## src/rtl/cdb_arbiter.sv

```systemverilog
// Common data bus arbiter: two result FIFOs (ALU, memory), round-robin pick, registered broadcast.
// Define CDB_STATS_EN to add saturating conflict/stall counters (stat_conflict, stat_stall).
module cdb_arbiter #(
  parameter int DATA_W     = 32,
  parameter int TAG_W      = 3,
  parameter int FIFO_DEPTH = 2
) (
  input  logic              clk,
  input  logic              rst,
  input  logic              flush,
  input  logic              alu_valid,
  input  logic [TAG_W-1:0]  alu_des,
  input  logic [DATA_W-1:0] alu_data,
  output logic              alu_ready,
  input  logic              mem_valid,
  input  logic [TAG_W-1:0]  mem_des,
  input  logic [DATA_W-1:0] mem_data,
  output logic              mem_ready,
  output logic [TAG_W-1:0]  cdb_des,
  output logic [DATA_W-1:0] cdb_data,
  output logic              cdb_src
`ifdef CDB_STATS_EN
  ,
  output logic [15:0]       stat_conflict,
  output logic [15:0]       stat_stall
`endif
);

  localparam int PTR_W = (FIFO_DEPTH > 1) ? $clog2(FIFO_DEPTH) : 1;
  localparam int CNT_W = PTR_W + 1;

  // Source index 0 = ALU, 1 = memory unit; matches the cdb_src encoding.
  logic [TAG_W-1:0]  tag_q  [2][FIFO_DEPTH];
  logic [DATA_W-1:0] data_q [2][FIFO_DEPTH];
  logic [PTR_W-1:0]  wr_ptr [2];
  logic [PTR_W-1:0]  rd_ptr [2];
  logic [CNT_W-1:0]  cnt    [2];

  logic [TAG_W-1:0]  in_des  [2];
  logic [DATA_W-1:0] in_data [2];
  logic [1:0]        in_valid;
  logic [1:0]        ready;
  logic [1:0]        nonempty;
  logic [1:0]        push;
  logic [1:0]        pop;
  logic [1:0]        grant;
  logic              win_src;
  logic              rr_last;

  assign in_valid   = {mem_valid, alu_valid};
  assign in_des[0]  = alu_des;
  assign in_des[1]  = mem_des;
  assign in_data[0] = alu_data;
  assign in_data[1] = mem_data;

  always_comb begin
    for (int s = 0; s < 2; s++) begin
      ready[s]    = (cnt[s] < CNT_W'(FIFO_DEPTH));
      nonempty[s] = (cnt[s] != '0);
      push[s]     = in_valid[s] && ready[s] && (in_des[s] != '0) && !flush;
    end
  end

  assign alu_ready = ready[0];
  assign mem_ready = ready[1];

  always_comb begin
    grant   = 2'b00;
    win_src = 1'b0;
    if (&nonempty) begin
      win_src = ~rr_last;
      grant   = rr_last ? 2'b01 : 2'b10;
    end else if (nonempty[0]) begin
      win_src = 1'b0;
      grant   = 2'b01;
    end else if (nonempty[1]) begin
      win_src = 1'b1;
      grant   = 2'b10;
    end
  end

  assign pop = grant & {2{!flush}};

  always_ff @(posedge clk) begin
    for (int s = 0; s < 2; s++) begin
      if (push[s]) begin
        tag_q[s][wr_ptr[s]]  <= in_des[s];
        data_q[s][wr_ptr[s]] <= in_data[s];
      end
    end
  end

  always_ff @(posedge clk) begin
    if (!rst) begin
      for (int s = 0; s < 2; s++) begin
        wr_ptr[s] <= '0;
        rd_ptr[s] <= '0;
        cnt[s]    <= '0;
      end
      cdb_des  <= '0;
      cdb_data <= '0;
      cdb_src  <= 1'b0;
      rr_last  <= 1'b1;
    end else if (flush) begin
      for (int s = 0; s < 2; s++) begin
        wr_ptr[s] <= '0;
        rd_ptr[s] <= '0;
        cnt[s]    <= '0;
      end
      cdb_des <= '0;
      rr_last <= 1'b1;
    end else begin
      for (int s = 0; s < 2; s++) begin
        if (push[s]) wr_ptr[s] <= wr_ptr[s] + PTR_W'(1);
        if (pop[s])  rd_ptr[s] <= rd_ptr[s] + PTR_W'(1);
        if (push[s] && !pop[s])      cnt[s] <= cnt[s] + CNT_W'(1);
        else if (pop[s] && !push[s]) cnt[s] <= cnt[s] - CNT_W'(1);
      end
      if (|grant) begin
        cdb_des  <= tag_q[win_src][rd_ptr[win_src]];
        cdb_data <= data_q[win_src][rd_ptr[win_src]];
        cdb_src  <= win_src;
      end else begin
        cdb_des <= '0;
      end
      // Round-robin pointer only moves when there was a real contest.
      if (&nonempty) rr_last <= win_src;
    end
  end

`ifdef CDB_STATS_EN
  logic conflict_evt;
  logic stall_evt;

  assign conflict_evt = &nonempty;
  assign stall_evt    = (alu_valid && !ready[0]) || (mem_valid && !ready[1]);

  always_ff @(posedge clk) begin
    if (!rst) begin
      stat_conflict <= '0;
      stat_stall    <= '0;
    end else begin
      if (conflict_evt && (stat_conflict != 16'hFFFF)) stat_conflict <= stat_conflict + 16'd1;
      if (stall_evt && (stat_stall != 16'hFFFF))       stat_stall    <= stat_stall + 16'd1;
    end
  end
`endif

endmodule

```

## config.mk

```make
export PLATFORM = asap7
export DESIGN_NAME = cdb_arbiter
export DESIGN_NICKNAME = d
export VERILOG_FILES = /design/src/rtl/cdb_arbiter.sv
export SDC_FILE = /design/constraint.sdc
export NUM_CORES = 1
export LEC_CHECK = 0
export BUFFER_PORTS_ARGS = -buffer_cell BUFx2_ASAP7_75t_R
export CORE_MARGIN = 1
export CORE_UTILIZATION = 30
export CORNER = WC
export DETAILED_ROUTE_END_ITERATION = 8
export PLACE_DENSITY = 0.47
export SLEW_MARGIN = 20
export SYNTH_ARGS = -nofsm -noshare
export SYNTH_HDL_FRONTEND = slang
export SYNTH_SLANG_ARGS = --single-unit
export TNS_END_PERCENT = 5
```

## constraint.sdc

```tcl
# times in ps, capacitances in fF
create_clock -name clk -period 500 [get_ports clk]
set_input_delay 50 -clock clk [delete_from_list [all_inputs] [get_ports clk]]
set_output_delay 50 -clock clk [all_outputs]
set_load 3 [all_outputs]
```

==> results.ini, run 1 <==
[setup_path]
crit_type = register to register
crit_chain = AND3x2 -> AND3x1 -> BUFx3 -> NOR2x1 -> AO21x1 -> BUFx2
rr_endpoint = data_q[1][4]$_DFFE_PP_
r2r_slack_ps = 51
crit_buf_inv = 2
cp_top_family = simple AND/OR/NAND/NOR gates
cp_slowest_stage_delay_ps = 116
r2r-start = cnt[1][1]$_DFFE_PP_
end_kind = register
critPathMaxFanout = 34
cp.depth = 6
critPathSlowestCell = DFFHQNx1
cp.arrival_ps = 572
cp_data_required_time_ps = 623
worst-r2r-cell-count = 6
cp-start-kind = register

[routing]
drt_first_iter_violations = 125
viasPerCell = 6.61
drc = 0
wirelength_mm = 2.73
first_pass_iters = 4
vias = 8234
drtAntennaViolNets = 0
post_drt_wl_per_cell_um = 2.19

[timing]
fmax_mhz = 2230
worstMarginPinSlew_ps = 208
maxSlewViolCount = 0
setup_violations = 0
hold_viol = 0
timing.final.crit_share_pct = 89.8
period_minus_slack_ps = 449
max-slew-margin-rel_pct = 34.9
grt_setup_unrepaired = no
totalNegativeSetupSlack_ps = 0
skew_ps = 9.01

[clock_network]
cts_buffers = 17
cts_setup_buffers = 0
cts.sinks = 185
root_buffer = BUFx4
clock_path_buffers = 2
htreeDepth = 4
clkSlewWorstSetupHoldPaths_ps = 29
cts_tree = built
clk_latency_ps = 129

[power_and_ir_drop]
power_frac_comb_pct = 21.0
p_clk_share_pct = 29.2
p_int_uw = 765
p_per_area_nw_per_um2 = 7430
p_switching_uw = 278
swShare_pct = 26.6
p_leak_uw = 1.63
power_frac_seq_pct = 49.8
ir_worst_vdd_mv = 2.05

[grt]
grt_pass1_vias = 7892
track_usage_pct = 7.27
grt_pass1_wl_mm = 4.19
grt_start_max_net_pins = 50
overflow = 0

[synthesis]
avgSynthCellArea_um2 = 0.137
syn_area_um2 = 114
synth-seq-area-share_pct = 47.2
syn_inst = 837
yosysWarnings = 1
synth-seq-cells = 185
synth.distinct_cells = 30
syn-num-nets = 912

[floorplan]
pin_count = 113
rows = 71
start_util_pct = 30.7
core_region_area_um2 = 373
die-area_um2 = 463
die-height_um = 21.5
die_w_um = 21.5

[worst_hold_path]
hold_depth = 4
hp-class = input pin to register
worstHoldStart = mem_des[0]
hold_path_end = tag_q[1][3]$_DFFE_PP_

[final_layout]
stdcell_area_um2 = 141
diodes = 0
syn_to_final_growth_pct = 23.1
nets = 1165
drive_gt1_share_pct = 34.1

[placement]
gp_congestion = 0.526
placedInstanceArea_um2 = 122
portBuffers = 112
place.detailed.hpwl_mm = 1.73

[run]
cap_viol_max_count = 0

[status]
outcome = completed

==> metrics by stage <==
step / instances / worst slack (ps) / power (µW) / hold slack [ps] / util (%)
after global placement: 1043 / 92.7 / 734 / 86.5 / 32.8
after detailed placement: 1043 / 85.4 / 734 / 85.5 / 32.8
after floorplan: 837 / 109 / 703 / 62.7 / -
final: 1245 / 51.0 / 1040 / 7.86 / 37.7
after global routing: 1245 / 28.3 / 1080 / 0.0222 / 37.7
after CTS: 1220 / 50.8 / 1050 / 0.166 / 37.3
==> state kept, by name, summed over array words and instances (netlist names) <==
name,cells
cdb_data,32
cdb_des,3
cdb_src,1
cnt,4
data_q,128
rd_ptr,2
rr_last,1
tag_q,12
wr_ptr,2
==> routing by layer <==
| layer | global-route usage, % | routed length [µm] | vias to the layer above |
|---|---|---|---|
| M2 | 17.8 | 1250 | 4470 |
| M5 | 1.63 | 59 | 0 |
| M4 | 2.15 | 182 | 72 |
| M6 | 0 | 0 | 0 |
| M1 | - | - | 3376 |
| M3 | 13.9 | 1240 | 316 |
| M7 | 0 | 0 | - |
==> power by group through the flow <==
| stage | Clock, µW | Sequential, µW | Combinational (µW) |
|---|---|---|---|
| 2_1_floorplan | 0 | 526 | 177 |
| 3_3_place_gp | 0 | 533 | 201 |
| 3_5_place_dp | 0 | 532 | 202 |
| 4_1_cts | 310 | 521 | 219 |
| 5_1_grt | 321 | 525 | 233 |
| 6_report | 305 | 520 | 220 |
==> worst min-delay path: cells and delay by family <==
| family | cells | cell delay, ps |
|---|---|---|
| buffers and inverters | 3 | 79 |
| AO/OA/AOI/OAI | 1 | 30 |
==> final cells by class <==
type                            count  area (µm²)
Inverter                           50        2.26
Multi-Input combinational cell    531        51.4
Timing Repair Buffer              305        23.0
Fill cell                        1874         232
Clock buffer                       23        4.88
Tap cell                          142        4.14
Sequential cell                   185        54.0
Clock inverter                      9        1.06
==> cell families after synthesis <==
group,after synthesis,share of synthesized area (%)
AO/OA/AOI/OAI,193,17.6
XOR/XNOR,7,0.983
buffers and inverters,121,7.86
flip-flops,185,47.2
AND/OR/NAND/NOR,331,26.4
==> cell usage after synthesis, drive strengths merged <==
library cell	count	area, µm²
AND2	9	0.904
AND3	8	0.714
AND4	1	0.117
AND5	32	3.73
AO21	145	12.7
AO32	1	0.117
AOI21	2	0.233
AOI211	32	5.60
BUF	71	6.78
DFFHQN	185	53.9
INV	50	2.20
NAND2	5	0.496
NOR2	140	12.2
OA21	5	0.510
OA211	4	0.467
OAI21	4	0.467
OR2	4	0.379
OR3	132	11.5
XNOR2	6	0.962
XOR2	1	0.160
==> what timing repair did <==
item                                   CTS  global route
hold buffers                           145            25
endpoints found under the hold margin  147            35
gates resized for setup                  0             0
==> worst max-delay path by stage <==
stage / from / end / slack (ps)
after floorplan: cnt[1][1]$_DFFE_PP_ / cdb_data[18]$_SDFFE_PN0P_ / 109
after global placement: cnt[1][1]$_DFFE_PP_ / data_q[1][23]$_DFFE_PP_ / 93
after detailed placement: cnt[1][1]$_DFFE_PP_ / data_q[1][27]$_DFFE_PP_ / 85
after CTS: cnt[1][1]$_DFFE_PP_ / data_q[1][4]$_DFFE_PP_ / 51
after global routing: cnt[1][1]$_DFFE_PP_ / data_q[1][4]$_DFFE_PP_ / 28
final: cnt[1][1]$_DFFE_PP_ / data_q[1][4]$_DFFE_PP_ / 51
==> placed cells by master (no fill, tap or decap), types with 4 or more instances in the layout <==
cell type,instances
OA21x2,5
AND3x1,7
AND2x2,7
OAI21x1,4
OA211x2,4
AND5x1,32
BUFx2,287
NAND2x1,4
BUFx6f,7
NOR2x1,140
OR3x1,132
BUFx3,8
XNOR2x2,6
INVx3,5
INVx1,46
BUFx10,18
AOI211x1,32
DFFHQNx1,183
AO21x1,144
No activity file was read; power rests on OpenSTA's default activity.
==> inputs of run 2 (changes only) <==
- ABC_AREA: not set -> 1
- CAP_MARGIN: not set -> 30
- PLACE_DENSITY: 0.47 -> 0.46
==> run 2 against run 1 <==
Net effect:
- largest power group is now combinational cells
- utilization fell by 0.77 points
- combinational power grew to 4.1 times the previous value
- hold slack gained 2.2 ps
- highest routed layer unchanged
- synthesized cell count is 24% higher
- sequential power grew 36%
- non-clock buffer count shrank 8
- sequential cell count unchanged
- critical path depth increased by 3
- first-iteration DRC count shrank 36%
- sequential share of layout area decreased by 4.2 points
- critical path type unchanged
- total power is 81% higher
==> results.ini, run 2 <==
[timing]
setup_violations = 0  ; unchanged
grt_setup_unrepaired = no  ; unchanged
totalNegativeSetupSlack_ps = 0  ; unchanged
fmax_mhz = 2080  ; was 2230 MHz
fin_ws_ps = 19.5  ; was 51.0 ps
maxSlewViolCount = 0  ; unchanged
period_minus_slack_ps = 480  ; was 449 ps
max-slew-margin-rel_pct = 35.3  ; was 34.9%
skew_ps = 8.92  ; was 9.01 ps
worstMarginPinSlew_ps = 207  ; was 208 ps
hold_viol = 0  ; unchanged
timing.final.crit_share_pct = 96.1  ; was 89.8%

[synthesis]
syn-num-nets = 1110  ; was 912
synth_ff_type = DFFHQNx1  ; unchanged
syn_inst = 1035  ; was 837
synth-seq-area-share_pct = 41.3  ; was 47.2%
synth-seq-cells = 185  ; unchanged
synth.distinct_cells = 23  ; was 30
synth.area.top_cells = DFFHQNx1 (41%), NAND2x1 (16%), OA21x2 (11%)  ; was DFFHQNx1 (47%), AO21x1 (11%), NOR2x1 (11%)
yosysMostFrequentCell = NAND2x1  ; was DFFHQNx1
synthArstFlopShare_pct = 0  ; unchanged
avgSynthCellArea_um2 = 0.126  ; was 0.137 µm²
syn_area_um2 = 131  ; was 114 µm²
yosysWarnings = 1  ; unchanged
synth_top_area_cell = DFFHQNx1  ; unchanged
synth_top_area_share_pct = 41.3  ; was 47.2%
synthTopCellsByCount = NAND2x1 (245), DFFHQNx1 (185), OA21x2 (136)  ; was DFFHQNx1 (185), AO21x1 (145), NOR2x1 (140)

[clock_network]
cts_tree = built  ; unchanged
root_buffer = BUFx4  ; unchanged
clock_path_buffers = 2  ; unchanged
clk_latency_ps = 131  ; was 129 ps
cts.sinks = 185  ; unchanged
htreeDepth = 4  ; unchanged
cts_buffers = 17  ; unchanged
clkSlewWorstSetupHoldPaths_ps = 27  ; was 29 ps
cts_setup_buffers = 0  ; unchanged

[grt]
grt_pass1_vias = 8589  ; was 7,892
grt_start_max_net_pins = 43  ; was 50
grt_pass1_wl_mm = 4.53  ; was 4.19 mm
overflow = 0  ; unchanged
track_usage_pct = 6.91  ; was 7.27%

[final_layout]
drive_gt1_share_pct = 36.7  ; was 34.1%
final_common_cell = BUFx2  ; unchanged
nets = 1358  ; was 1,165
layout_common_cells = BUFx2 (281), NAND2x1 (245), DFFHQNx1 (185)  ; was BUFx2 (287), DFFHQNx1 (183), AO21x1 (144)
instances_no_fill = 1448  ; was 1,245
fin_util_pct = 37.0  ; was 37.7%
largest_register_ffs = 128  ; unchanged
syn_to_final_growth_pct = 20.7  ; was 23.1%
stdcell_area_um2 = 158  ; was 141 µm²
diodes = 0  ; unchanged

[routing]
drc = 0  ; unchanged
drt_first_iter_violations = 80  ; was 125
vias = 8951  ; was 8,234
viasPerCell = 6.18  ; was 6.61
wirelength_mm = 2.92  ; was 2.73 mm
wl_m4_um = 106  ; was 182 µm
wl_m3_mm = 1.41  ; was 1.24 mm
post_drt_wl_per_cell_um = 2.01  ; was 2.19 µm
top_layer_used = M5  ; unchanged
first_pass_iters = 4  ; unchanged
m2_length_mm = 1.30  ; was 1.25 mm
drtAntennaViolNets = 0  ; unchanged

[setup_path]
critPathMaxFanout = 36  ; was 34
cp.arrival_ps = 595  ; was 572 ps
r2r_slack_ps = 20  ; was 51 ps
endpoint = cdb_data[10]$_SDFFE_PN0P_  ; was data_q[1][4]$_DFFE_PP_
cp-start-kind = register  ; unchanged
cp_data_required_time_ps = 615  ; was 623 ps
end_kind = register  ; unchanged
r2r-start = cnt[1][0]$_DFFE_PP_  ; was cnt[1][1]$_DFFE_PP_
rr_endpoint = cdb_data[10]$_SDFFE_PN0P_  ; was data_q[1][4]$_DFFE_PP_
worst-r2r-cell-count = 9  ; was 6
worstSetupStartpoint = cnt[1][0]$_DFFE_PP_  ; was cnt[1][1]$_DFFE_PP_
crit_type = register to register  ; unchanged

[placement]
pre_cts_ws_ps = 22.0  ; was 85.4 ps
place.detailed.hpwl_mm = 1.91  ; was 1.73 mm
portBuffers = 112  ; unchanged
placed_cells_incl_taps = 1256  ; was 1,043
placedInstanceArea_um2 = 141  ; was 122 µm²
gp_congestion = 0.521  ; was 0.526

[status]
outcome = completed  ; unchanged

[worst_hold_path]
worstHoldStart = mem_data[0]  ; was mem_des[0]
hp-class = input pin to register  ; unchanged

[floorplan]
rows = 76  ; was 71
die_w_um = 22.9  ; was 21.5 µm
core_region_area_um2 = 427  ; was 373 µm²
die-area_um2 = 523  ; was 463 µm²
die-height_um = 22.9  ; was 21.5 µm
pin_count = 113  ; unchanged
start_util_pct = 30.6  ; was 30.7%

[power_and_ir_drop]
ir_worst_vdd_mv = 5.70  ; was 2.05 mV
p_per_area_nw_per_um2 = 12000  ; was 7430 nW/µm²
p_leak_uw = 1.75  ; was 1.63 µW

[run]
cap_viol_max_count = 0  ; unchanged

[run 2: through the flow]
step           total power (µW)  hold slack (ps)
3_5_place_dp               1610             94.6
5_1_grt                    1970           0.0480
3_3_place_gp               1610             94.5
4_1_cts                    1910             1.82
2_1_floorplan              1480             66.0
6_report                   1890             10.1
[run 2: worst min path at each step]
stage / to / slack [ps] / cells after the start
detailed placement: data_q[1][8]$_DFFE_PP_ / 95 / 2
floorplan: cdb_data[6]$_SDFFE_PN0P_ / 66 / 2
finish: data_q[1][32]$_DFFE_PP_ / 10 / 4
global route: data_q[1][34]$_DFFE_PP_ / 0.05 / 4
global placement: rd_ptr[1]$_SDFFCE_PN0P_ / 94 / 1
CTS: data_q[1][47]$_DFFE_PP_ / 2 / 4
[run 2: per-layer routing]
layer | vias up | global-route usage (%)
M1 | 3774 | -
M2 | 4856 | 15.6
M3 | 236 | 14.0
M4 | 85 | 1.92
M5 | 0 | 2.09
M6 | 0 | 0
M7 | - | 0
[run 2: power breakdown]
group / switching [µW] / total (µW) / leakage, µW / internal (µW)
Clock: 136 / 284 / 0.104 / 148
Sequential: 99.0 / 709 / 0.578 / 609
Combinational: 509 / 893 / 1.07 / 383
Total: 744 / 1890 / 1.75 / 1140
[run 2: cell type report]
type	instances	area (µm²)
Clock buffer	21	4.24
Clock inverter	11	1.21
Fill cell	2167	269
Inverter	94	4.27
Multi-Input combinational cell	688	67.3
Sequential cell	185	53.9
Tap cell	152	4.43
Timing Repair Buffer	297	22.3
[run 2: cell families after synthesis]
| group | Yosys count | synth area share [%] |
|---|---|---|
| AND/OR/NAND/NOR | 381 | 26.0 |
| AO/OA/AOI/OAI | 305 | 25.3 |
| flip-flops | 185 | 41.3 |
| buffers and inverters | 162 | 7.19 |
| XOR/XNOR | 2 | 0.246 |
[run 2: timing repair]
item / CTS / global route
hold endpoints to repair: 153 / 38
resized for setup: 0 / 2
endpoints found under the setup margin: 0 / 19
hold buffers: 138 / 22
[run 2: worst max-delay path, stage by stage, from the launching register on]
cell,delay [ps]
DFFHQNx1,106
NAND2x2,37
INVx3,36
NOR2x2,33
INVx5,18
OAI21x1,33
BUFx5,106
AOI21x1,42
NAND2x1,31
AOI21x1,17
==> inputs of run 3 (changes only) <==
- CAP_MARGIN: 30 -> not set
- REMOVE_ABC_BUFFERS: not set -> 1
==> run 3 against run 2 <==
Net effect:
- sequential power about the same
- first-iteration DRC count increased by 16%
- routed wire length increased by 5.2%
- total power increased by 1.9%
- register-to-register slack improved by 12 ps
- sequential share of layout area decreased by 1.3 points
- critical path type unchanged
- critical endpoint is now cdb_data[29]$_SDFFE_PN0P_
==> results.ini, run 3 (synthesis gave the netlist of run 2 again) <==
[status]
outcome = completed  ; unchanged

[worst_hold_path]
hold_path_end = data_q[1][53]$_DFFE_PP_  ; was data_q[1][32]$_DFFE_PP_
worstHoldStart = mem_data[21]  ; was mem_data[0]
hold_depth = 4  ; unchanged
hp-class = input pin to register  ; unchanged

[clock_network]
cts_setup_buffers = 0  ; unchanged
clock_path_buffers = 2  ; unchanged
cts_buffers = 17  ; unchanged
htreeDepth = 4  ; unchanged
clkSlewWorstSetupHoldPaths_ps = 27  ; about the same
cts.sinks = 185  ; unchanged
clk_latency_ps = 135  ; was 131 ps
cts_tree = built  ; unchanged
root_buffer = BUFx4  ; unchanged

[floorplan]
rows = 76  ; unchanged
core_region_area_um2 = 427  ; unchanged
start_util_pct = 30.6  ; unchanged
pin_count = 113  ; unchanged
die_w_um = 22.9  ; unchanged
die-area_um2 = 523  ; unchanged
die-height_um = 22.9  ; unchanged

[run]
cap_viol_max_count = 0  ; unchanged

[setup_path]
worstSetupStartpoint = cnt[1][0]$_DFFE_PP_  ; unchanged
cp-start-kind = register  ; unchanged
crit_type = register to register  ; unchanged
worst-r2r-cell-count = 10  ; was 9
r2r-start = cnt[1][0]$_DFFE_PP_  ; unchanged
r2r_slack_ps = 31  ; was 20 ps
critPathMaxFanout = 13  ; was 36
rr_endpoint = cdb_data[29]$_SDFFE_PN0P_  ; was cdb_data[10]$_SDFFE_PN0P_
cp_data_required_time_ps = 608  ; was 615 ps
cp.arrival_ps = 577  ; was 595 ps
end_kind = register  ; unchanged

[timing]
grt_setup_unrepaired = no  ; unchanged
fmax_mhz = 2130  ; was 2080 MHz
timing.final.crit_share_pct = 93.8  ; was 96.1%
totalNegativeSetupSlack_ps = 0  ; unchanged
hold_viol = 0  ; unchanged
skew_ps = 8.15  ; was 8.92 ps
period_minus_slack_ps = 469  ; was 480 ps
worstMarginPinSlew_ps = 238  ; was 207 ps
setup_violations = 0  ; unchanged
max-slew-margin-rel_pct = 25.7  ; was 35.3%
maxSlewViolCount = 0  ; unchanged

[final_layout]
nets = 1451  ; was 1,358
nFillCells = 2243  ; was 2,167
largest_register_ffs = 128  ; unchanged
drive_gt1_share_pct = 40.9  ; was 36.7%
instances_no_fill = 1540  ; was 1,448
layout_common_cells = BUFx2 (373), NAND2x1 (245), DFFHQNx1 (185)  ; was BUFx2 (281), NAND2x1 (245), DFFHQNx1 (185)
diodes = 0  ; unchanged
final_common_cell = BUFx2  ; unchanged
syn_to_final_growth_pct = 25.7  ; was 20.7%

[power_and_ir_drop]
p_per_area_nw_per_um2 = 11700  ; was 12,000 nW/µm²
p_clk_share_pct = 14.2  ; was 15.1%
p_switching_uw = 749  ; was 744 µW
swShare_pct = 39.0  ; was 39.4%
p_leak_uw = 1.84  ; was 1.75 µW
power_frac_comb_pct = 48.9  ; was 47.4%
p_int_uw = 1170  ; was 1140 µW
power_frac_seq_pct = 36.8  ; was 37.6%
ir_worst_vdd_mv = 2.78  ; was 5.70 mV

[grt]
grt_pass1_vias = 9049  ; was 8,589
overflow = 0  ; unchanged
grt_pass1_wl_mm = 4.77  ; was 4.53 mm
track_usage_pct = 7.37  ; was 6.91%
grt_start_max_net_pins = 46  ; was 43

[routing]
post_drt_wl_per_cell_um = 1.99  ; was 2.01 µm
drtAntennaViolNets = 0  ; unchanged
wirelength_mm = 3.07  ; was 2.92 mm
drt_first_iter_violations = 93  ; was 80
viasPerCell = 6.18  ; about the same
first_pass_iters = 3  ; was 4
drc = 0  ; unchanged
vias = 9515  ; was 8,951

[placement]
place.detailed.hpwl_mm = 1.92  ; was 1.91 mm
placed_cells_incl_taps = 1259  ; was 1,256
gp_congestion = 0.513  ; was 0.521
portBuffers = 112  ; unchanged

run 3: worst max-delay path by stage:
stage                                           end  cells after the start
after CTS                 cdb_data[18]$_SDFFE_PN0P_                      9
after global placement    cdb_data[31]$_SDFFE_PN0P_                      9
final                     cdb_data[29]$_SDFFE_PN0P_                     10
after floorplan           cdb_data[31]$_SDFFE_PN0P_                      8
after global routing      cdb_data[29]$_SDFFE_PN0P_                     10
after detailed placement  cdb_data[31]$_SDFFE_PN0P_                      9
run 3: worst max-delay path, cell delays in order, from the launching register on:
cell	delay [ps]
DFFHQNx1	106
NAND2x2	54
INVx3	27
NOR2x2	29
INVx5	16
OAI21x1	32
INVx3	49
BUFx6f	55
NAND2x1	30
NAND2x1	19
AOI21x1	18
run 3: stage by stage:
step | hold WS, ps | cell area [µm²] | util (%) | power (µW) | setup slack (ps)
2_1_floorplan | 67.1 | 125 | - | 1500 | -1041
3_3_place_gp | 92.1 | 141 | 33.1 | 1610 | 20.5
3_5_place_dp | 93.4 | 141 | 33.1 | 1610 | 21.2
4_1_cts | 0.0144 | 162 | 38.0 | 1940 | 18.2
5_1_grt | 1.47 | 164 | 38.5 | 2010 | 2.07
6_report | 12.8 | 164 | 38.5 | 1920 | 31.0
run 3: cell type report:
type	count	area [µm²]	share of cell area [%]
Clock inverter	4	0.365	0.222
Multi-Input combinational cell	688	67.3	41.0
Inverter	94	4.26	2.59
Sequential cell	185	53.9	32.9
Timing Repair Buffer	390	29.4	17.9
Clock buffer	27	4.53	2.76
Tap cell	152	4.43	2.70
run 3: what timing repair did:
item / CTS / global route
hold endpoints to repair: 154 / 45
setup endpoints to repair: 0 / 18
resized for setup: 0 / 2
hold buffers: 224 / 26
run 3: per-layer routing:
| layer | wire length [µm] | global-route usage (%) | vias up |
|---|---|---|---|
| M4 | 148 | 2.33 | 85 |
| M7 | 0 | 0 | - |
| M2 | 1420 | 17.4 | 5200 |
| M1 | - | - | 3959 |
| M3 | 1410 | 14.0 | 271 |
| M6 | 0 | 0 | 0 |
| M5 | 91 | 2.32 | 0 |
run 3: power by group through the flow:
stage               clock, µW  sequential [µW]  combinational [µW]
floorplan                   0              714                 786
global placement            0              722                 892
detailed placement          0              721                 892
CTS                       280              709                 949
global route              291              717                1000
finish                    274              707                 940
